This run uses the IHP SG13G2 PDK with a modified .lib file. The gates' delay, capacitance and power values were changed, so the results differ from those of the original IHP SG13G2. The other PDK files (.lef, .gds, wire RC) are unchanged.

### config.mk
export PLATFORM = ihp-sg13g2
export DESIGN_NAME = interrupt_sequencer_flat
export DESIGN_NICKNAME = d
export VERILOG_FILES = /design/src/rtl/interrupt_sequencer_if.sv /design/src/rtl/interrupt_sequencer.sv /design/src/flat_wrapper.sv
export SDC_FILE = /design/constraint.sdc
export NUM_CORES = 1
export LEC_CHECK = 0
export BUFFER_PORTS_ARGS = -buffer_cell sg13g2_buf_2
export CAP_MARGIN = 20
export CORE_MARGIN = 20
export CORE_UTILIZATION = 35
export CTS_CLUSTER_DIAMETER = 150
export CTS_CLUSTER_SIZE = 8
export DETAILED_ROUTE_END_ITERATION = 12
export HOLD_SLACK_MARGIN = 0.03
export LIB_FILES = /design/modified/sg13g2_stdcell_typ_1p20V_25C.lib
export PLACE_DENSITY = 0.66
export SYNTH_ARGS = -nofsm -noshare
export SYNTH_HDL_FRONTEND = slang
export SYNTH_SLANG_ARGS = --single-unit
### constraint.sdc
create_clock -name clk -period 0.85 [get_ports clk]
set_input_delay 0.17 -clock clk [delete_from_list [all_inputs] [get_ports clk]]
set_output_delay 0.17 -clock clk [all_outputs]
set_load 0.02 [all_outputs]
### src/rtl/interrupt_sequencer_if.sv
// interrupt_sequencer_if: core-facing signals of the interrupt sequencer.
// master = sequencer side, slave = processor core side.
interface interrupt_sequencer_if;
    logic        INT;
    logic        branch_pending;
    logic        rti;
    logic [31:0] pc_in;
    logic [2:0]  ccr_in;
    logic [15:0] pop_data;
    logic        int_stall;
    logic        int_signal;
    logic [1:0]  counter;
    logic [15:0] push_data;
    logic        pop_req;
    logic        pc_load;
    logic [31:0] pc_target;
    logic        ccr_load;
    logic [2:0]  ccr_out;
    logic        int_ack;
    modport master (
        input  INT, branch_pending, rti, pc_in, ccr_in, pop_data,
        output int_stall, int_signal, counter, push_data, pop_req,
               pc_load, pc_target, ccr_load, ccr_out, int_ack
    );
    modport slave (
        output INT, branch_pending, rti, pc_in, ccr_in, pop_data,
        input  int_stall, int_signal, counter, push_data, pop_req,
               pc_load, pc_target, ccr_load, ccr_out, int_ack
    );
endinterface

### src/rtl/interrupt_sequencer.sv
// interrupt_sequencer: INT sync, pipeline drain, 3-word context push/pop and PC redirect.
// Define INT_EDGE_EN for rising-edge requests latched until accepted (default: level).
module interrupt_sequencer #(
    parameter logic [31:0] INT_VECTOR   = 32'h0000_0000,
    parameter int          DRAIN_CYCLES = 3,
    parameter int          SYNC_STAGES  = 2
) (
    input logic                  clk,
    input logic                  RESET,
    interrupt_sequencer_if.master bus
);
    localparam int DW = (DRAIN_CYCLES > 1) ? $clog2(DRAIN_CYCLES) : 1;
    typedef enum logic [2:0] {S_IDLE, S_DRAIN, S_PUSH, S_VECTOR, S_RESTORE} state_t;
    state_t                 r_state, w_next;
    logic [SYNC_STAGES-1:0] r_sync;
    logic [DW-1:0]          r_drain;
    logic [1:0]             r_step;
    logic [31:0]            r_pc;
    logic [2:0]             r_ccr;
    logic                   w_int_req, w_req, w_accept;
    logic                   w_push, w_pop, w_load, w_vec;

    assign w_int_req = r_sync[SYNC_STAGES-1];
    assign w_accept  = (r_state == S_IDLE) && !bus.rti && w_req && !bus.branch_pending;

`ifdef INT_EDGE_EN
    logic r_prev, r_pend;
    assign w_req = r_pend | (w_int_req & ~r_prev);
    always_ff @(posedge clk or negedge RESET) begin
        if (!RESET) begin
            r_prev <= 1'b0;
            r_pend <= 1'b0;
        end else begin
            r_prev <= w_int_req;
            r_pend <= w_req & ~w_accept;
        end
    end
`else
    assign w_req = w_int_req;
`endif

    always_ff @(posedge clk or negedge RESET) begin
        if (!RESET) r_state <= S_IDLE;
        else        r_state <= w_next;
    end

    always_comb begin
        w_next = r_state;
        case (r_state)
            S_IDLE:    w_next = bus.rti ? S_RESTORE : w_accept ? S_DRAIN : S_IDLE;
            S_DRAIN:   w_next = (r_drain == '0) ? S_PUSH : S_DRAIN;
            S_PUSH:    w_next = (r_step == 2'd2) ? S_VECTOR : S_PUSH;
            S_VECTOR:  w_next = S_IDLE;
            S_RESTORE: w_next = (r_step == 2'd3) ? S_IDLE : S_RESTORE;
            default:   w_next = S_IDLE;
        endcase
    end

    // Restore words arrive one cycle after their pop request, so step n captures word n-1.
    always_ff @(posedge clk or negedge RESET) begin
        if (!RESET) begin
            r_sync  <= '0;
            r_drain <= '0;
            r_step  <= '0;
            r_pc    <= '0;
            r_ccr   <= '0;
        end else begin
            r_sync  <= {r_sync[SYNC_STAGES-2:0], bus.INT};
            r_drain <= (r_state == S_DRAIN) ? r_drain - 1'b1 : DW'(DRAIN_CYCLES - 1);
            r_step  <= ((r_state == w_next) && (r_state == S_PUSH || r_state == S_RESTORE)) ? r_step + 2'd1 : 2'd0;
            if (w_accept) begin
                r_pc  <= bus.pc_in;
                r_ccr <= bus.ccr_in;
            end else if (r_state == S_RESTORE) begin
                if (r_step == 2'd1) r_ccr <= bus.pop_data[2:0];
                if (r_step == 2'd2) r_pc[15:0] <= bus.pop_data;
                if (r_step == 2'd3) r_pc[31:16] <= bus.pop_data;
            end
        end
    end

    assign w_push = (r_state == S_PUSH);
    assign w_pop  = (r_state == S_RESTORE) && (r_step != 2'd3);
    assign w_load = (r_state == S_RESTORE) && (r_step == 2'd3);
    assign w_vec  = (r_state == S_VECTOR);

    always_comb begin
        bus.int_stall  = (r_state != S_IDLE);
        bus.int_signal = w_push;
        bus.pop_req    = w_pop;
        bus.counter    = w_push ? r_step : w_pop ? 2'd2 - r_step : 2'd0;
        bus.push_data  = !w_push ? 16'h0 : (r_step == 2'd0) ? r_pc[31:16] :
                         (r_step == 2'd1) ? r_pc[15:0] : {13'b0, r_ccr};
        bus.pc_load    = w_vec | w_load;
        bus.ccr_load   = w_load;
        bus.int_ack    = w_vec;
        bus.pc_target  = w_vec ? INT_VECTOR : w_load ? {bus.pop_data, r_pc[15:0]} : 32'h0;
        bus.ccr_out    = w_load ? r_ccr : 3'b0;
    end
endmodule

### src/flat_wrapper.sv
// flat-port wrapper written by rule: the top's interface ports become plain ports
module interrupt_sequencer_flat 
#(
    parameter logic [31:0] INT_VECTOR   = 32'h0000_0000,
    parameter int          DRAIN_CYCLES = 3,
    parameter int          SYNC_STAGES  = 2
)
  (clk, RESET, bus_INT, bus_branch_pending, bus_rti, bus_pc_in, bus_ccr_in, bus_pop_data, bus_int_stall, bus_int_signal, bus_counter, bus_push_data, bus_pop_req, bus_pc_load, bus_pc_target, bus_ccr_load, bus_ccr_out, bus_int_ack);
  interrupt_sequencer_if bus_i ();
  input logic clk;
  input logic RESET;
  input wire logic [$bits(bus_i.INT)-1:0] bus_INT;
  input wire logic [$bits(bus_i.branch_pending)-1:0] bus_branch_pending;
  input wire logic [$bits(bus_i.rti)-1:0] bus_rti;
  input wire logic [$bits(bus_i.pc_in)-1:0] bus_pc_in;
  input wire logic [$bits(bus_i.ccr_in)-1:0] bus_ccr_in;
  input wire logic [$bits(bus_i.pop_data)-1:0] bus_pop_data;
  output wire logic [$bits(bus_i.int_stall)-1:0] bus_int_stall;
  output wire logic [$bits(bus_i.int_signal)-1:0] bus_int_signal;
  output wire logic [$bits(bus_i.counter)-1:0] bus_counter;
  output wire logic [$bits(bus_i.push_data)-1:0] bus_push_data;
  output wire logic [$bits(bus_i.pop_req)-1:0] bus_pop_req;
  output wire logic [$bits(bus_i.pc_load)-1:0] bus_pc_load;
  output wire logic [$bits(bus_i.pc_target)-1:0] bus_pc_target;
  output wire logic [$bits(bus_i.ccr_load)-1:0] bus_ccr_load;
  output wire logic [$bits(bus_i.ccr_out)-1:0] bus_ccr_out;
  output wire logic [$bits(bus_i.int_ack)-1:0] bus_int_ack;
  assign bus_i.INT = bus_INT;
  assign bus_i.branch_pending = bus_branch_pending;
  assign bus_i.rti = bus_rti;
  assign bus_i.pc_in = bus_pc_in;
  assign bus_i.ccr_in = bus_ccr_in;
  assign bus_i.pop_data = bus_pop_data;
  assign bus_int_stall = bus_i.int_stall;
  assign bus_int_signal = bus_i.int_signal;
  assign bus_counter = bus_i.counter;
  assign bus_push_data = bus_i.push_data;
  assign bus_pop_req = bus_i.pop_req;
  assign bus_pc_load = bus_i.pc_load;
  assign bus_pc_target = bus_i.pc_target;
  assign bus_ccr_load = bus_i.ccr_load;
  assign bus_ccr_out = bus_i.ccr_out;
  assign bus_int_ack = bus_i.int_ack;
  interrupt_sequencer #(.INT_VECTOR(INT_VECTOR), .DRAIN_CYCLES(DRAIN_CYCLES), .SYNC_STAGES(SYNC_STAGES)) u_core (.clk(clk), .RESET(RESET), .bus(bus_i));
endmodule
### ihp-sg13g2_excerpts/config.mk
# Some lines of ihp-sg13g2/config.mk
# A value set with ?= is a default, which the design's own settings replace.
export DONT_USE_CELLS += \
sg13g2_lgcp_1 \
sg13g2_sighold \
sg13g2_slgcp_1 \
sg13g2_dfrbp_2
export CORE_MARGIN ?= 17.5
export PLACE_DENSITY ?= 0.65
export MIN_ROUTING_LAYER    ?= Metal2
export MAX_ROUTING_LAYER    ?= Metal5
### ihp-sg13g2_excerpts/tech.lef
# Some lines of ihp-sg13g2/lef/sg13g2_tech.lef
LAYER Metal1
  TYPE ROUTING ;
  DIRECTION HORIZONTAL ;
  PITCH 0.42 ;
  WIDTH 0.16 ;
END Metal1
LAYER Metal2
  TYPE ROUTING ;
  DIRECTION VERTICAL ;
  PITCH 0.48 ;
  WIDTH 0.20 ;
END Metal2
LAYER Metal3
  TYPE ROUTING ;
  DIRECTION HORIZONTAL ;
  PITCH 0.42 ;
  WIDTH 0.20 ;
END Metal3
LAYER Metal4
  TYPE ROUTING ;
  DIRECTION VERTICAL ;
  PITCH 0.48 ;
  WIDTH 0.20 ;
END Metal4
LAYER Metal5
  TYPE ROUTING ;
  DIRECTION HORIZONTAL ;
  PITCH 0.42 ;
  WIDTH 0.20 ;
END Metal5
# Some lines of ihp-sg13g2/lef/sg13g2_stdcell.lef
SITE CoreSite
  CLASS CORE ;
  SIZE 0.48 BY 3.78 ;
END CoreSite
### ihp-sg13g2_excerpts/setRC.tcl
# Some lines of ihp-sg13g2/setRC.tcl
# Resistance in kohm and capacitance in pF, per um of wire. Final timing uses extracted values instead.
set_layer_rc -layer Metal2 -resistance 2.53519E-03 -capacitance 1.69121E-04
set_layer_rc -layer Metal3 -resistance 1.54329E-03 -capacitance 1.82832E-04
set_layer_rc -layer Metal4 -resistance 6.31424E-04 -capacitance 1.66454E-04
set_layer_rc -layer Metal5 -resistance 6.84051E-04 -capacitance 8.57431E-05
set_wire_rc -signal -resistance 2.07259E-03 -capacitance 1.73072E-04
set_wire_rc -clock -resistance 2.48603E-03 -capacitance 1.44812E-04
### ihp-sg13g2_excerpts/modified/cells.lib
/* modified .lib (not the original values) */
/* An excerpt, not the whole library; the values are the modified ones that the flow read. It holds,
   for a selection of cell families, the type with the most instances after synthesis (run 1). Some
   cells of the worst setup path after synthesis (run 1) are included. Delay tables are given for
   some arcs of that path, cut to the rows and columns near its slews and loads. The other tables
   are samples, cut to their first index points. Everything else is left out. */
/* /design/modified/sg13g2_stdcell_typ_1p20V_25C.lib (modified) */
library (sg13g2_stdcell_typ_1p20V_25C) {
  delay_model : table_lookup;
  capacitive_load_unit (1,pf);
  leakage_power_unit : "1pW";
  time_unit : "1ns";
  voltage_unit : "1V";
  nom_voltage : 1.2;
  power_lut_template (POWER_7x7ds1) {
    variable_1 : input_transition_time;
    variable_2 : total_output_net_capacitance;
  }
  lu_table_template (TIMING_DELAY_7x7ds1) {
    variable_1 : input_net_transition;
    variable_2 : total_output_net_capacitance;
  }
  power_lut_template (passive_POWER_7x1ds1) {
    variable_1 : input_transition_time;
  }
  cell (sg13g2_a21oi_1) {
    area : 9.072;
    cell_leakage_power : 111.043;
    pin (Y) {
      direction : "output";
      function : "!((A1*A2)+B1)";
      max_capacitance : 0.3;
      timing () {
        related_pin : "A1";
        timing_sense : negative_unate;
        timing_type : combinational;
        cell_rise (TIMING_DELAY_7x7ds1) {
          index_1 ("0.0186, 0.0966, 0.174");
          index_2 ("0.001, 0.0234, 0.039");
          values ( \
            "0.0436265, 0.166194, 0.249924", \
            "0.0675625, 0.196381, 0.280506", \
            "0.080665, 0.22176, 0.306956" \
          );
        }
      }
      internal_power () {
        related_pin : "B1";
        rise_power (POWER_7x7ds1) {
          index_1 ("0.0186, 0.0966, 0.174");
          index_2 ("0.001, 0.0234, 0.039");
          values ( \
            "0.00291031, 0.00349098, 0.00343741", \
            "0.00283317, 0.00316801, 0.00323034", \
            "0.00303302, 0.00306867, 0.00314589" \
          );
        }
      }
    }
    pin (A1) {
      direction : "input";
      capacitance : 0.00229058;
    }
    pin (A2) {
      direction : "input";
      capacitance : 0.00231761;
    }
    pin (B1) {
      direction : "input";
      capacitance : 0.0021875;
    }
  }
  cell (sg13g2_and2_1) {
    area : 9.072;
    cell_leakage_power : 105.96;
    pin (X) {
      direction : "output";
      function : "(A*B)";
      max_capacitance : 0.3;
      timing () {
        related_pin : "A";
        timing_sense : positive_unate;
        timing_type : combinational;
        cell_rise (TIMING_DELAY_7x7ds1) {
          index_1 ("0.0186, 0.0966");
          index_2 ("0.001, 0.0234");
          values ( \
            "0.0563529, 0.11482", \
            "0.0837141, 0.143008" \
          );
        }
      }
      internal_power () {
        related_pin : "B";
        rise_power (POWER_7x7ds1) {
          index_1 ("0.0186, 0.0966, 0.174");
          index_2 ("0.001, 0.0234");
          values ( \
            "0.0074695, 0.00785422", \
            "0.00723385, 0.00757823", \
            "0.00719092, 0.00747799" \
          );
        }
      }
    }
    pin (A) {
      direction : "input";
      capacitance : 0.00277139;
    }
    pin (B) {
      direction : "input";
      capacitance : 0.00276437;
    }
  }
  cell (sg13g2_buf_1) {
    area : 7.2576;
    cell_leakage_power : 120.246;
    pin (X) {
      direction : "output";
      function : "A";
      max_capacitance : 0.3;
      timing () {
        related_pin : "A";
        timing_sense : positive_unate;
        timing_type : combinational;
        cell_fall (TIMING_DELAY_7x7ds1) {
          index_1 ("0.0186, 0.0966");
          index_2 ("0.001, 0.0234, 0.039");
          values ( \
            "0.0331999, 0.0679713, 0.0899476", \
            "0.0538532, 0.0895457, 0.111564" \
          );
        }
      }
    }
    pin (A) {
      direction : "input";
      capacitance : 0.00233129;
    }
  }
  cell (sg13g2_buf_8) {
    area : 23.5872;
    pin (X) {
      direction : "output";
      function : "A";
      max_capacitance : 2.4;
      timing () {
        related_pin : "A";
        timing_sense : positive_unate;
        timing_type : combinational;
        cell_fall (TIMING_DELAY_7x7ds1) {
          index_1 ("0.0186, 0.0966");
          index_2 ("0.001, 0.1872");
          values ( \
            "0.0397157, 0.0810079", \
            "0.0631247, 0.105179" \
          );
        }
      }
    }
    pin (A) {
      direction : "input";
      capacitance : 0.00882275;
    }
  }
  cell (sg13g2_dfrbpq_1) {
    area : 48.9888;
    cell_leakage_power : 439.044;
    pin (Q) {
      direction : "output";
      function : "IQ";
      max_capacitance : 0.3;
      timing () {
        related_pin : "CLK";
        timing_sense : non_unate;
        timing_type : rising_edge;
        cell_fall (TIMING_DELAY_7x7ds1) {
          index_1 ("0.0186, 0.0966");
          index_2 ("0.001, 0.0234");
          values ( \
            "0.0971996, 0.131744", \
            "0.120893, 0.155517" \
          );
        }
      }
    }
    pin (CLK) {
      direction : "input";
      capacitance : 0.00243732;
      internal_power () {
        rise_power (passive_POWER_7x1ds1) {
          index_1 ("0.0186, 0.0966");
          values ( \
            "0.0143608, 0.0138587" \
          );
        }
      }
    }
    pin (D) {
      direction : "input";
      capacitance : 0.00124927;
    }
    pin (RESET_B) {
      direction : "input";
      capacitance : 0.00447626;
    }
    ff (IQ,IQN) {
      clear : "RESET_B'";
      clocked_on : "CLK";
      next_state : "D";
    }
  }
  cell (sg13g2_inv_1) {
    area : 5.4432;
    cell_leakage_power : 57.9629;
    pin (Y) {
      direction : "output";
      function : "!(A)";
      max_capacitance : 0.3;
      timing () {
        related_pin : "A";
        timing_sense : negative_unate;
        timing_type : combinational;
        cell_rise (TIMING_DELAY_7x7ds1) {
          index_1 ("0.0186, 0.0966");
          index_2 ("0.001, 0.0234, 0.039, 0.0648");
          values ( \
            "0.0154235, 0.0636727, 0.0961028, 0.149636", \
            "0.0298751, 0.0955342, 0.129256, 0.182963" \
          );
        }
      }
    }
    pin (A) {
      direction : "input";
      capacitance : 0.0025807;
    }
  }
  cell (sg13g2_nand2_1) {
    area : 7.2576;
    cell_leakage_power : 56.0595;
    pin (Y) {
      direction : "output";
      function : "!(A*B)";
      max_capacitance : 0.3;
      timing () {
        related_pin : "B";
        timing_sense : negative_unate;
        timing_type : combinational;
        cell_fall (TIMING_DELAY_7x7ds1) {
          index_1 ("0.0186, 0.0966");
          index_2 ("0.001, 0.0234");
          values ( \
            "0.0298018, 0.108949", \
            "0.0507402, 0.140301" \
          );
        }
      }
    }
    pin (A) {
      direction : "input";
      capacitance : 0.00300137;
    }
    pin (B) {
      direction : "input";
      capacitance : 0.00309724;
    }
  }
  cell (sg13g2_nor2_1) {
    area : 7.2576;
    cell_leakage_power : 56.388;
    pin (Y) {
      direction : "output";
      function : "!(A+B)";
      max_capacitance : 0.3;
      timing () {
        related_pin : "A";
        timing_sense : negative_unate;
        timing_type : combinational;
        cell_rise (TIMING_DELAY_7x7ds1) {
          index_1 ("0.0186, 0.0966");
          index_2 ("0.001, 0.0234");
          values ( \
            "0.0293635, 0.121042", \
            "0.0459274, 0.142828" \
          );
        }
      }
    }
    pin (A) {
      direction : "input";
      capacitance : 0.00337515;
    }
    pin (B) {
      direction : "input";
      capacitance : 0.00324016;
    }
  }
  cell (sg13g2_o21ai_1) {
    area : 9.072;
    cell_leakage_power : 151.968;
    pin (Y) {
      direction : "output";
      function : "!((A1+A2)*B1)";
      max_capacitance : 0.3;
      timing () {
        related_pin : "A1";
        timing_sense : negative_unate;
        timing_type : combinational;
        cell_rise (TIMING_DELAY_7x7ds1) {
          index_1 ("0.0186, 0.0966, 0.174");
          index_2 ("0.001, 0.0234, 0.039");
          values ( \
            "0.0347576, 0.116286, 0.172112", \
            "0.0495811, 0.133137, 0.189109", \
            "0.0592197, 0.147558, 0.203735" \
          );
        }
      }
    }
    pin (A1) {
      direction : "input";
      capacitance : 0.00262981;
    }
    pin (A2) {
      direction : "input";
      capacitance : 0.00260567;
    }
    pin (B1) {
      direction : "input";
      capacitance : 0.00250351;
    }
  }
  cell (sg13g2_or2_1) {
    area : 9.072;
    cell_leakage_power : 72.3838;
    pin (X) {
      direction : "output";
      function : "(A+B)";
      max_capacitance : 0.3;
      timing () {
        related_pin : "A";
        timing_sense : positive_unate;
        timing_type : combinational;
        cell_rise (TIMING_DELAY_7x7ds1) {
          index_1 ("0.0186, 0.0966");
          index_2 ("0.001, 0.0234, 0.039");
          values ( \
            "0.045657, 0.0990962, 0.134277", \
            "0.0757596, 0.129623, 0.164846" \
          );
        }
      }
    }
    pin (A) {
      direction : "input";
      capacitance : 0.00190094;
    }
    pin (B) {
      direction : "input";
      capacitance : 0.00176878;
    }
  }
  cell (sg13g2_xor2_1) {
    area : 14.5152;
    cell_leakage_power : 127.524;
    pin (X) {
      direction : "output";
      function : "(A^B)";
      max_capacitance : 0.3;
      timing () {
        related_pin : "A";
        timing_sense : non_unate;
        timing_type : combinational;
        cell_rise (TIMING_DELAY_7x7ds1) {
          index_1 ("0.0186, 0.0966");
          index_2 ("0.001, 0.0234");
          values ( \
            "0.0305376, 0.0991468", \
            "0.0454166, 0.116359" \
          );
        }
      }
    }
    pin (A) {
      direction : "input";
      capacitance : 0.0053431;
    }
    pin (B) {
      direction : "input";
      capacitance : 0.00477612;
    }
  }
}
# results with the modified .lib
Use of the excerpt's cells after synthesis (run 1)
{"lib_cell": "dfrbpq_1", "count": 44, "area_um2": 2155.5}
{"lib_cell": "a21oi_1", "count": 40, "area_um2": 362.9}
{"lib_cell": "inv_1", "count": 40, "area_um2": 217.7}
{"lib_cell": "and2_1", "count": 36, "area_um2": 326.6}
{"lib_cell": "nor2_1", "count": 33, "area_um2": 239.5}
{"lib_cell": "nand2_1", "count": 29, "area_um2": 210.5}
{"lib_cell": "o21ai_1", "count": 21, "area_um2": 190.5}
{"lib_cell": "buf_1", "count": 14, "area_um2": 101.6}
{"lib_cell": "or2_1", "count": 3, "area_um2": 27.2}
{"lib_cell": "buf_8", "count": 1, "area_um2": 23.6}
{"lib_cell": "xor2_1", "count": 1, "area_um2": 14.5}
{"lib_cell": "other types (11)", "count": 68, "area_um2": 724.4}
{"lib_cell": "all cells", "count": 330, "area_um2": 4594.5}

Worst setup path after synthesis (run 1), arc by arc
Ideal clock, no wire load.
{"block": "synth_path_start", "path_type": "register to output", "launch_clock_arrival_ns": 0.0000}
{"lib_cell": "dfrbpq_1", "arc": "CLK to Q", "edge_in_out": "rise to fall", "input_transition_ns": 0.0000, "fanout": 1, "load_cap_pF": 0.0087, "arc_delay_ns": 0.1034, "t_out_ns": 0.1034}
{"lib_cell": "buf_8", "arc": "A to X", "edge_in_out": "fall to fall", "input_transition_ns": 0.0230, "fanout": 10, "load_cap_pF": 0.0329, "arc_delay_ns": 0.0481, "t_out_ns": 0.1515}
{"lib_cell": "nor2_1", "arc": "A to Y", "edge_in_out": "fall to rise", "input_transition_ns": 0.0176, "fanout": 1, "load_cap_pF": 0.0032, "arc_delay_ns": 0.0382, "t_out_ns": 0.1897}
{"lib_cell": "nand2_1", "arc": "B to Y", "edge_in_out": "rise to fall", "input_transition_ns": 0.0362, "fanout": 5, "load_cap_pF": 0.0115, "arc_delay_ns": 0.0727, "t_out_ns": 0.2624}
{"lib_cell": "inv_1", "arc": "A to Y", "edge_in_out": "fall to rise", "input_transition_ns": 0.0676, "fanout": 3, "load_cap_pF": 0.0254, "arc_delay_ns": 0.0879, "t_out_ns": 0.3503}
{"lib_cell": "nand2_1", "arc": "B to Y", "edge_in_out": "rise to fall", "input_transition_ns": 0.0857, "fanout": 4, "load_cap_pF": 0.0125, "arc_delay_ns": 0.0931, "t_out_ns": 0.4435}
{"lib_cell": "buf_1", "arc": "A to X", "edge_in_out": "fall to fall", "input_transition_ns": 0.0736, "fanout": 10, "load_cap_pF": 0.0341, "arc_delay_ns": 0.0982, "t_out_ns": 0.5417}
{"lib_cell": "nor2_1", "arc": "A to Y", "edge_in_out": "fall to rise", "input_transition_ns": 0.0705, "fanout": 1, "load_cap_pF": 0.0200, "arc_delay_ns": 0.1211, "t_out_ns": 0.6628}
{"block": "synth_path_end", "arrival_ns": 0.6628, "t_required_ns": 0.6800, "setup_slack_ns": 0.0172}

# results with the modified .lib
==> results of run 1 <==
through the flow:
stage	cell area (µm²)	worst slack, ns
after global routing	6380	-0.0844
after detailed placement	5850	-0.0699
after floorplan	4600	0.0172
final	6380	-0.0302
after CTS	6210	-0.0335
after global placement	5850	-0.0737
report_power, final:
group          total [mW]  internal, mW  switching (mW)
sequential           5.59          5.29           0.302
clock               0.813         0.380           0.433
combinational        2.94          1.43            1.52
Yosys cell counts, types with 2 or more instances:
library cell  count  area, µm²
buf_2             7       63.5
buf_1            14        102
and2_1           36        327
buf_4             2       29.0
inv_1            40        218
nand2_1          29        210
a21o_1            2       25.4
a21oi_1          40        363
nand2b_1          6       54.4
dfrbpq_1         44       2160
nor2_1           33        240
or2_1             3       27.2
o21ai_1          21        191
a22oi_1          36        391
nor3_1            5       45.4
nand3b_1          2       25.4
nor2b_1           5       45.4
cell type report:
class                   instances  area (µm²)
clock inverters                 4        21.8
multi-input cells             222        2060
flip-flops and latches         44        2160
repair buffers                190        1790
clock buffers                   9         131
inverters                      40         221
fillers                       757        6140
what timing repair did:
action / 4_1_cts / 5_1_grt
setup buffers: 11 / 13
endpoints found under the setup margin: 80 / 82
gates resized for setup: 27 / 23
pin swaps: 12 / 9
registers in the layout, summed over array words and instances, names as in the netlist:
signal	cells
u_core.r_pc	32
u_core.r_sync	2
u_core.r_step	2
u_core.r_ccr	3
u_core.r_state	3
u_core.r_drain	2
cell families after synthesis:
family | count (synthesis) | share of synthesized area, %
AO/OA/AOI/OAI | 99 | 21.1
flip-flops | 44 | 46.9
AND/OR/NAND/NOR | 122 | 22.2
XOR/XNOR | 1 | 0.316
buffers and inverters | 64 | 9.48
critical path, stage by stage (launching register included):
cell and delay, ns:
dfrbpq_2 0.12, nand3b_1 0.12, nor2_2 0.09, buf_8 0.07
buf_16 0.04, and2_1 0.07, buf_2 0.07
path summary, 6_finish.rpt:
kind,slack (ns),end
setup / recovery,-0.03,bus_pc_target[21]
hold / removal,0.09,u_core.r_sync[0]
setup reg to reg,0.02,u_core.r_pc[15]
hold reg to reg,0.12,u_core.r_sync[1]
max in group asynchronous,0.43,u_core.r_pc[27]
min in group asynchronous,0.18,u_core.r_pc[15]
per-layer routing:
metal	part of all wire (%)	track usage, %
Metal3	44	11.4
Metal5	0	0
Metal2	54	17.9
Metal4	1.9	0
==> summary.md, run 1 <==
| Metric | Value |
|---|---|
| Die area | 23900 µm² |
| Worst R2R Start | u_core.r_state[2] |
| Seq cells post-synth | 44 |
| Final setup vio count | 27 |
| Metal4 wire length | 240 µm |
| Worst-case vdd ir drop | 27.5 mV |
| Initial antenna violation count | 0 |
| Routed length on Metal2 | 6920 µm |
| WL final | 12700 µm |
| Routed vias | 2745 |
| Critical path capture point type | output port |
| IO Pins | 115 |
| Power after layout | 9.34 mW |
| Vias per cell | 5.39 |
| First-pass GRT wire length | 19100 µm |
| Final cycle utilization of the critical path | 104% |
| Final design utilization | 51.0% |
| Layout area overhead | 38.9% |
| Most common cell after layout, fill and taps aside | buf_2 |
| Seq/Total Area, Yosys | 46.9% |
| Syn Area/Cell | 13.9 µm² |
| Worst Hold Depth | 1 |
| Initial drt markers | 99 |
| Worst min path class | input port to flop |
| Syn nets | 386 |
| Total GRT Usage | 7.12% |
| Synth Flop Type | dfrbpq_1 |
| Routed len/inst | 25.0 µm |
| Num tapcells | 0 |
| WS Path Type | flop to output port |
| Placed instance count | 476 |
| Slew Limit Headroom | 94.0% |
| Antenna viol nets, final | 0 |
| Clk slew on worst S/H paths | 0.03 ns |
| Total congestion overflow | 0 |
| Warnings from Yosys | 1 |
| MaxCap Viol Count | 0 |
| # DRC | 0 |
| Status | complete, but fails checks |
| CP Data Arrival Time | 0.71 ns |
| Crit start category | flop |
| DRT Pass-1 Iters | 4 |
| Placer Congestion | 0.545 |
| # hold bufs at CTS | 0 |
| Leak pwr | 463 nW |
| Post-route setup TNS | -0.441 ns |
| Die Ht | 155 µm |
| CP startpoint | u_core.r_state[0] |
| CTS buffer count | 9 |
| Nets | 563 |
| Pwr dens | 1460 nW/µm² |
| Hold path startpoint | bus_INT |
| Clock Skews | 0.00277 ns |
| PortBufs | 114 |
| Most frequent cells in the layout | buf_2 (139), inv_1 (42), buf_1 (41), dfrbpq_1 (41) |
| CTS Buffer Depth | 2 |
| Post-Syn Instances | 330 |
| RSZ-0062 raised after global routing | yes |
| Worst path required time | 0.68 ns |
| Antenna diode count | 0 |
| FMAX | 1140 MHz |
| Max-fanout violation count | 0 |
| Fin crit period | 0.880 ns |
| Distinct cells, synth | 22 |
| Dpl hpwl | 10400 µm |
| Share of cells above drive strength 1 | 34.8% |
| Crit Path Max Fanout | 8 |
| Row cnt | 29 |
| CORE AREA | 12500 µm² |
| WHS | 0.0943 ns |
| Clk Latency, worst-skew pair | 0.13 ns |
| Slack of the critical path | -0.0302 ns |
| Hold Fails Final Rpt | 0 |
| Failing checks | negative setup slack |
| Largest net degree at the start of global routing | 9 |
| Worst Reg-to-Reg Cells | 8 |
| Non-filler cells, final | 509 |
| Worst slew pin tran | 0.150 ns |
| CTS H-tree lvls | 3 |
| DR WL Metal3 | 5540 µm |
| Initial Utilization | 36.7% |
| CTS tree | done |
| Vias in the first global route | 2823 |
| Die X-Extent | 155 µm |
| Synthesized area | 4600 µm² |
| Clock Sink Count | 44 |
| Max-slew violation count | 0 |
| Root Driver | buf_4 |
Note: power is estimated with default switching activity, not from simulation.
==> inputs of run 2 (changes only) <==
Settings changed: HOLD_SLACK_MARGIN 0.03 to not set, TNS_END_PERCENT set to 5.
# results with the modified .lib
==> summary.md, run 2 (synthesis gave the netlist of run 1 again) <==
| Metric | Value |
|---|---|
| Status | complete, but fails checks |
| Failing checks | negative setup slack |
| RSZ-0062 raised after global routing | yes |
| Biggest regs | u_core.r_pc: 32 flops, u_core.r_ccr: 3 flops, u_core.r_state: 3 flops |
| Largest net degree at the start of global routing | 9 (unchanged) |
| MaxCap Viol Count | 0 (unchanged) |
| P_int | 7.04 mW (-0.75%) |
| Clk Latency, worst-skew pair | 0.13 ns (about the same) |
| Crit path cell chain | nand3b_1 > nor2_2 > buf_8 > buf_16 > and2_1 > buf_2 |
| Vias per cell | 5.48 (+1.6%) |
| Max-slew violation count | 0 (unchanged) |
| Routed length on Metal2 | 6750 µm (-2.5%) |
| Dpl hpwl | 10400 µm (unchanged) |
| Share of cells above drive strength 1 | 34.3% (-0.44 points) |
| Capture point of the worst reg-to-reg path | u_core.r_pc[12] |
| Most frequent cells in the layout | buf_2 (140), inv_1 (43), dfrbpq_1 (41), a21oi_1 (38) |
| Vias in the first global route | 2820 (-0.11%) |
| Num tapcells | 0 (unchanged) |
| Switching share of total power | 24.0% (-0.076 points) |
| Design Area, Final | 6250 µm² (-2.2%) |
| Worst min path class | input port to flop |
| Placer Congestion | 0.545 (unchanged) |
| Slack of the critical path | -0.0371 ns (-0.00683 ns) |
| CTS H-tree lvls | 3 (unchanged) |
| Clock Skews | 0.00301 ns (+0.000236 ns) |
| Die Ht | 155 µm (unchanged) |
| Crit Path Max Fanout | 8 (unchanged) |
| Worst Hold Depth | 1 (unchanged) |
| Largest stage delay on the critical path | 0.12 ns (about the same) |
| CP Data Arrival Time | 0.72 ns (about the same) |
| Hold path startpoint | bus_INT |
| Total congestion overflow | 0 (unchanged) |
| Cell Area, Placed | 5850 µm² (unchanged) |
| Worst slew pin tran | 0.200 ns (+0.0500 ns) |
| Total GRT Usage | 7.11% (about the same) |
| Crit start category | flop |
| Register with the most flip-flops | u_core.r_pc |
| Slew Limit Headroom | 92.0% (-2.0 points) |
| Clock Sink Count | 44 (unchanged) |
| # hold bufs at CTS | 0 (unchanged) |
| Die X-Extent | 155 µm (unchanged) |
| Worst-case vdd ir drop | 18.0 mV (-35%) |
| Antenna diode count | 0 (unchanged) |
| Clk pwr share | 8.8% (about the same) |
| Non-filler cells, final | 498 (-2.2%) |
| R2R setup slack | 0.03 ns (about the same) |
| CTS Buffer Depth | 2 (unchanged) |
| # DRC | 0 (unchanged) |
| Max reg flops | 32 (unchanged) |
| Placed instance count | 476 (unchanged) |
| Die area | 23900 µm² (unchanged) |
| WHS | 0.0931 ns (-0.00122 ns) |
| DR WL Metal3 | 5510 µm (-0.61%) |
| WL final | 12500 µm (-1.6%) |
| Final setup vio count | 34 (+26%) |
| Hold Fails Final Rpt | 0 (unchanged) |
| Clk slew on worst S/H paths | 0.03 ns (about the same) |
| Antenna viol nets, final | 0 (unchanged) |
| CTS buffer count | 9 (unchanged) |
| CTS tree | done |
| PortBufs | 114 (unchanged) |
| IO Pins | 115 (unchanged) |
| WS Path Type | flop to output port |
| DRT Pass-1 Iters | 4 (unchanged) |
| CORE AREA | 12500 µm² (unchanged) |
| Slowest CP cell | dfrbpq_2 |
| Worst Hold Endpoint | u_core.r_sync[0] |
| Initial antenna violation count | 0 (unchanged) |
| Max-fanout violation count | 0 (unchanged) |
| Most common cell after layout, fill and taps aside | buf_2 |
| First-pass GRT wire length | 19000 µm (about the same) |
| Fin crit period | 0.887 ns (+0.00683 ns) |
| Nets | 552 (-2.0%) |
| Worst Reg-to-Reg Cells | 6 (-2) |
| Initial drt markers | 112 (+13%) |
| Final cycle utilization of the critical path | 104% (+0.80 points) |
| Routed len/inst | 25.1 µm (+0.61%) |
| Root Driver | buf_4 |
| Final design utilization | 49.9% (-1.1 points) |
| Critical path capture point type | output port |
| Worst R2R Start | u_core.r_state[2] |
| Initial Utilization | 36.7% (unchanged) |
| Pwr dens | 1480 nW/µm² (+1.3%) |
| Leak pwr | 472 nW (+1.8%) |
| Logic pwr share | 30.9% (-0.6 points) |
| Sequential share of power | 60.3% (+0.5 points) |
| Dpl ws | -0.0699 ns (unchanged) |
| Worst path required time | 0.68 ns (about the same) |
| Routed vias | 2728 (-0.62%) |
| Layout area overhead | 35.9% |
| Metal4 wire length | 246 µm (+2.5%) |
| Psw | 2.22 mW (-1.2%) |
| FMAX | 1130 MHz (-0.77%) |
| Row cnt | 29 (unchanged) |
run 2: cell types whose count changed in the layout (fill, tap and decap cells not counted), sizes merged:
cell  previous run  this run
buf            199       188
run 2: worst max-delay path by stage:
stage | startpoint | end | slack, ns
after floorplan | u_core.r_state[0] | bus_push_data[10] | 0.02
after global placement | u_core.r_state[2] | u_core.r_pc[22] | -0.07
after detailed placement | u_core.r_state[2] | u_core.r_pc[5] | -0.07
after CTS | u_core.r_state[2] | bus_pc_target[13] | -0.03
after global routing | u_core.r_state[2] | bus_pc_target[11] | -0.09
final | u_core.r_state[0] | bus_pc_target[21] | -0.04
run 2: metal layers:
metal   global-route usage (%)  vias to the layer above  share of wire (%)
Metal3                    11.4                       52                 44
Metal2                    17.9                     1218                 54
Metal5                       0                        -                  0
Metal1                       -                     1458                  -
Metal4                       0                        0                2.0
run 2: timing repair:
action                                  CTS  global route
pin swaps                                12             2
setup buffers                            10             0
hold endpoints to repair                  0             0
resized for setup                        27            17
endpoints found under the setup margin   80            82
run 2: layout make-up:
class | count | area [µm²]
repair buffers | 179 | 1660
clock inverters | 4 | 21.8
clock buffers | 9 | 131
flip-flops and latches | 44 | 2160
fillers | 757 | 6280
multi-input cells | 222 | 2050
inverters | 40 | 220
run 2: worst max-delay path: cells and delay by family, from the launching register on:
kind	cells	cell delay (ns)
AND/OR/NAND/NOR	3	0.28
buffers and inverters	3	0.18
flip-flops	1	0.12
run 2: power groups by stage:
stage	Sequential (mW)	Combinational [mW]	Clock (mW)
5_1_grt	5.65	3.19	0.903
3_5_place_dp	5.62	2.64	0
6_report	5.59	2.86	0.814
2_1_floorplan	5.52	1.81	0
3_3_place_gp	5.60	2.58	0
4_1_cts	5.59	2.81	0.838
run 2: stage by stage:
step	power, mW	setup TNS, ns
after floorplan	7.33	0
after global placement	8.18	-1.22
after detailed placement	8.25	-0.984
after CTS	9.24	-0.567
after global routing	9.74	-3.46
final	9.27	-0.568
==> inputs of run 3 (changes only) <==
Settings changed: ABC_AREA set to 0, CELL_PAD_IN_SITES_DETAIL_PLACEMENT set to 0, CELL_PAD_IN_SITES_GLOBAL_PLACEMENT set to 1, PLACE_DENSITY 0.66 to 0.84.
# results with the modified .lib
==> summary.md, run 3 (synthesis gave the netlist of run 1 again) <==
| Metric | Value |
|---|---|
| Slack of the critical path | -0.0322 ns (+0.00489 ns) |
| Antenna diode count | 0 (unchanged) |
| Post-route setup TNS | -0.528 ns (+0.0401 ns) |
| Die area | 23900 µm² (unchanged) |
| DRT Pass-1 Iters | 4 (unchanged) |
| WL final | 12400 µm (-0.70%) |
| FMAX | 1130 MHz (+0.55%) |
| Slowest CP cell | dfrbpq_2 |
| Failing checks | negative setup slack |
| Vias per cell | 5.36 (-2.2%) |
| Final design utilization | 50.7% (+0.85 points) |
| Register with the most flip-flops | u_core.r_pc |
| Share of cells above drive strength 1 | 33.5% (-0.81 points) |
| # DRC | 0 (unchanged) |
| Routed length on Metal2 | 6740 µm (-0.25%) |
| Initial antenna violation count | 0 (unchanged) |
| First-pass GRT wire length | 18600 µm (-2.2%) |
| Biggest regs | u_core.r_pc: 32 flops, u_core.r_ccr: 3 flops, u_core.r_state: 3 flops |
| Worst R2R Start | u_core.r_state[1] |
| Placer Congestion | 0.561 (+2.8%) |
| Leak pwr | 461 nW (-2.2%) |
| Grt Metal4 use | 0% (unchanged) |
| Worst Setup EP | bus_pc_target[13] |
| CTS Buffer Depth | 2 (unchanged) |
| Filler cells | 775 (+2.4%) |
| Routed len/inst | 24.5 µm (-2.5%) |
| Critical path capture point type | output port |
| CP Data Arrival Time | 0.71 ns (about the same) |
| Root Driver | buf_4 |
| Capture point of the worst reg-to-reg path | u_core.r_pc[15] |
| Routed vias | 2717 (-0.40%) |
| Power after layout | 9.32 mW (+0.54%) |
| Buf/Inv on CP | 5 (+2) |
| Most frequent cells in the layout | buf_2 (130), buf_1 (46), inv_1 (43), dfrbpq_1 (40) |
| Grt Metal2 use | 17.1% (-0.79 points) |
| Total congestion overflow | 0 (unchanged) |
| Cell family with most CP delay | buffers and inverters |
| Die Ht | 155 µm (unchanged) |
| # hold bufs at CTS | 0 (unchanged) |
| Total GRT Usage | 6.90% (-0.21 points) |
| Metal4 wire length | 86 µm (-65%) |
| Crit Path Max Fanout | 8 (unchanged) |
| Pwr dens | 1470 nW/µm² (-1.2%) |
| Max-fanout violation count | 0 (unchanged) |
| MaxCap Viol Count | 0 (unchanged) |
| R2R setup slack | 0.07 ns (+0.04 ns) |
| Crit start category | flop |
| Max reg flops | 32 (unchanged) |
| Clock Skews | 0.00136 ns (-0.00165 ns) |
| Final setup vio count | 26 (-24%) |
| Initial drt markers | 94 (-16%) |
| Metal3 Usage GRT | 11.2% (-0.15 points) |
| Layout area overhead | 38.3% |
| Antenna viol nets, final | 0 (unchanged) |
| Dpl hpwl | 9960 µm (-3.9%) |
| Worst Reg-to-Reg Cells | 9 (+3) |
| Row cnt | 29 (unchanged) |
| CTS buffer count | 9 (unchanged) |
| Crit path cell chain | nand2b_2 > buf_2 > nor2_2 > buf_8 > buf_8 > buf_16 > and2_1 > buf_2 |
| Largest stage delay on the critical path | 0.11 ns (about the same) |
| Status | complete, but fails checks |
| Worst slew pin tran | 0.139 ns (-0.0605 ns) |
| Nets | 561 (+1.6%) |
| Hold Fails Final Rpt | 0 (unchanged) |
| CTS tree | done |
| Vias in the first global route | 2929 (+3.9%) |
| Worst min path class | input port to flop |
| WS Path Type | flop to output port |
| Clk Latency, worst-skew pair | 0.13 ns (about the same) |
| Final cycle utilization of the critical path | 104% (-0.58 points) |
| Clock Sink Count | 44 (unchanged) |
| Max-slew violation count | 0 (unchanged) |
| Clk slew on worst S/H paths | 0.03 ns (about the same) |
| CP startpoint | u_core.r_state[1] |
| Num tapcells | 0 (unchanged) |
| Most common cell after layout, fill and taps aside | buf_2 |
| Gr busiest metal | Metal2 |
| PortBufs | 114 (unchanged) |
| Die X-Extent | 155 µm (unchanged) |
| Initial Utilization | 36.7% (unchanged) |
| IO Pins | 115 (unchanged) |
| Largest net degree at the start of global routing | 9 (unchanged) |
| DR WL Metal3 | 5600 µm (+1.6%) |
| Fin crit period | 0.882 ns (-0.00489 ns) |
| CTS H-tree lvls | 3 (unchanged) |
| Slew Limit Headroom | 94.4% (+2.4 points) |
| Path length in cells of the critical path | 8 (+2) |
| CORE AREA | 12500 µm² (unchanged) |
| Worst path required time | 0.68 ns (about the same) |
| Worst-case vdd ir drop | 21.1 mV (+17%) |
| RSZ-0062 raised after global routing | yes |
-- run 3: cell count changes in the layout (fill, tap and decap cells not counted), sizes merged --
| cell | change |
|---|---|
| buf | +9 |
-- run 3: how the worst min path moves through the flow --
stage	from	end	slack, ns	cells after the start
after global routing	bus_INT	u_core.r_sync[0]	0.07	1
final	bus_INT	u_core.r_sync[0]	0.09	1
after floorplan	u_core.r_sync[0]	u_core.r_sync[1]	0.11	0
after CTS	bus_INT	u_core.r_sync[0]	0.08	1
after global placement	u_core.r_sync[0]	u_core.r_sync[1]	0.12	0
after detailed placement	u_core.r_sync[0]	u_core.r_sync[1]	0.11	0
-- run 3: where the power goes --
group | switching, mW | internal, mW
logic | 1.50 | 1.41
clock network | 0.439 | 0.380
registers | 0.301 | 5.29
-- run 3: routing by layer --
layer	part of all wire, %	vias up
Metal5	0	-
Metal4	0.69	0
Metal3	45	15
Metal2	54	1230
Metal1	-	1472
-- run 3: area by class of cell --
class                           instances  area [µm²]  area share, %
Multi-Input combinational cell        222        2060           32.5
Clock inverter                          4        21.8          0.343
Timing Repair Buffer                  188        1750           27.6
Clock buffer                            9         131           2.06
Inverter                               40         220           3.46
Sequential cell                        44        2160           34.0
-- run 3: what timing repair did --
item,in CTS,in global routing
pin swaps,8,9
setup endpoints to repair,68,87
setup buffers,14,5
resized for setup,27,26
-- run 3: per-stage QoR --
| step | std cells | hold WS, ns | area [µm²] | setup WS (ns) |
|---|---|---|---|---|
| final | 507 | 0.0880 | 6350 | -0.0322 |
| after CTS | 506 | 0.0814 | 6240 | -0.0296 |
| after detailed placement | 479 | 0.115 | 5860 | -0.0317 |
| after floorplan | 330 | 0.114 | 4600 | 0.0172 |
| after global routing | 507 | 0.0725 | 6350 | -0.0752 |
| after global placement | 478 | 0.115 | 5850 | 0.0363 |
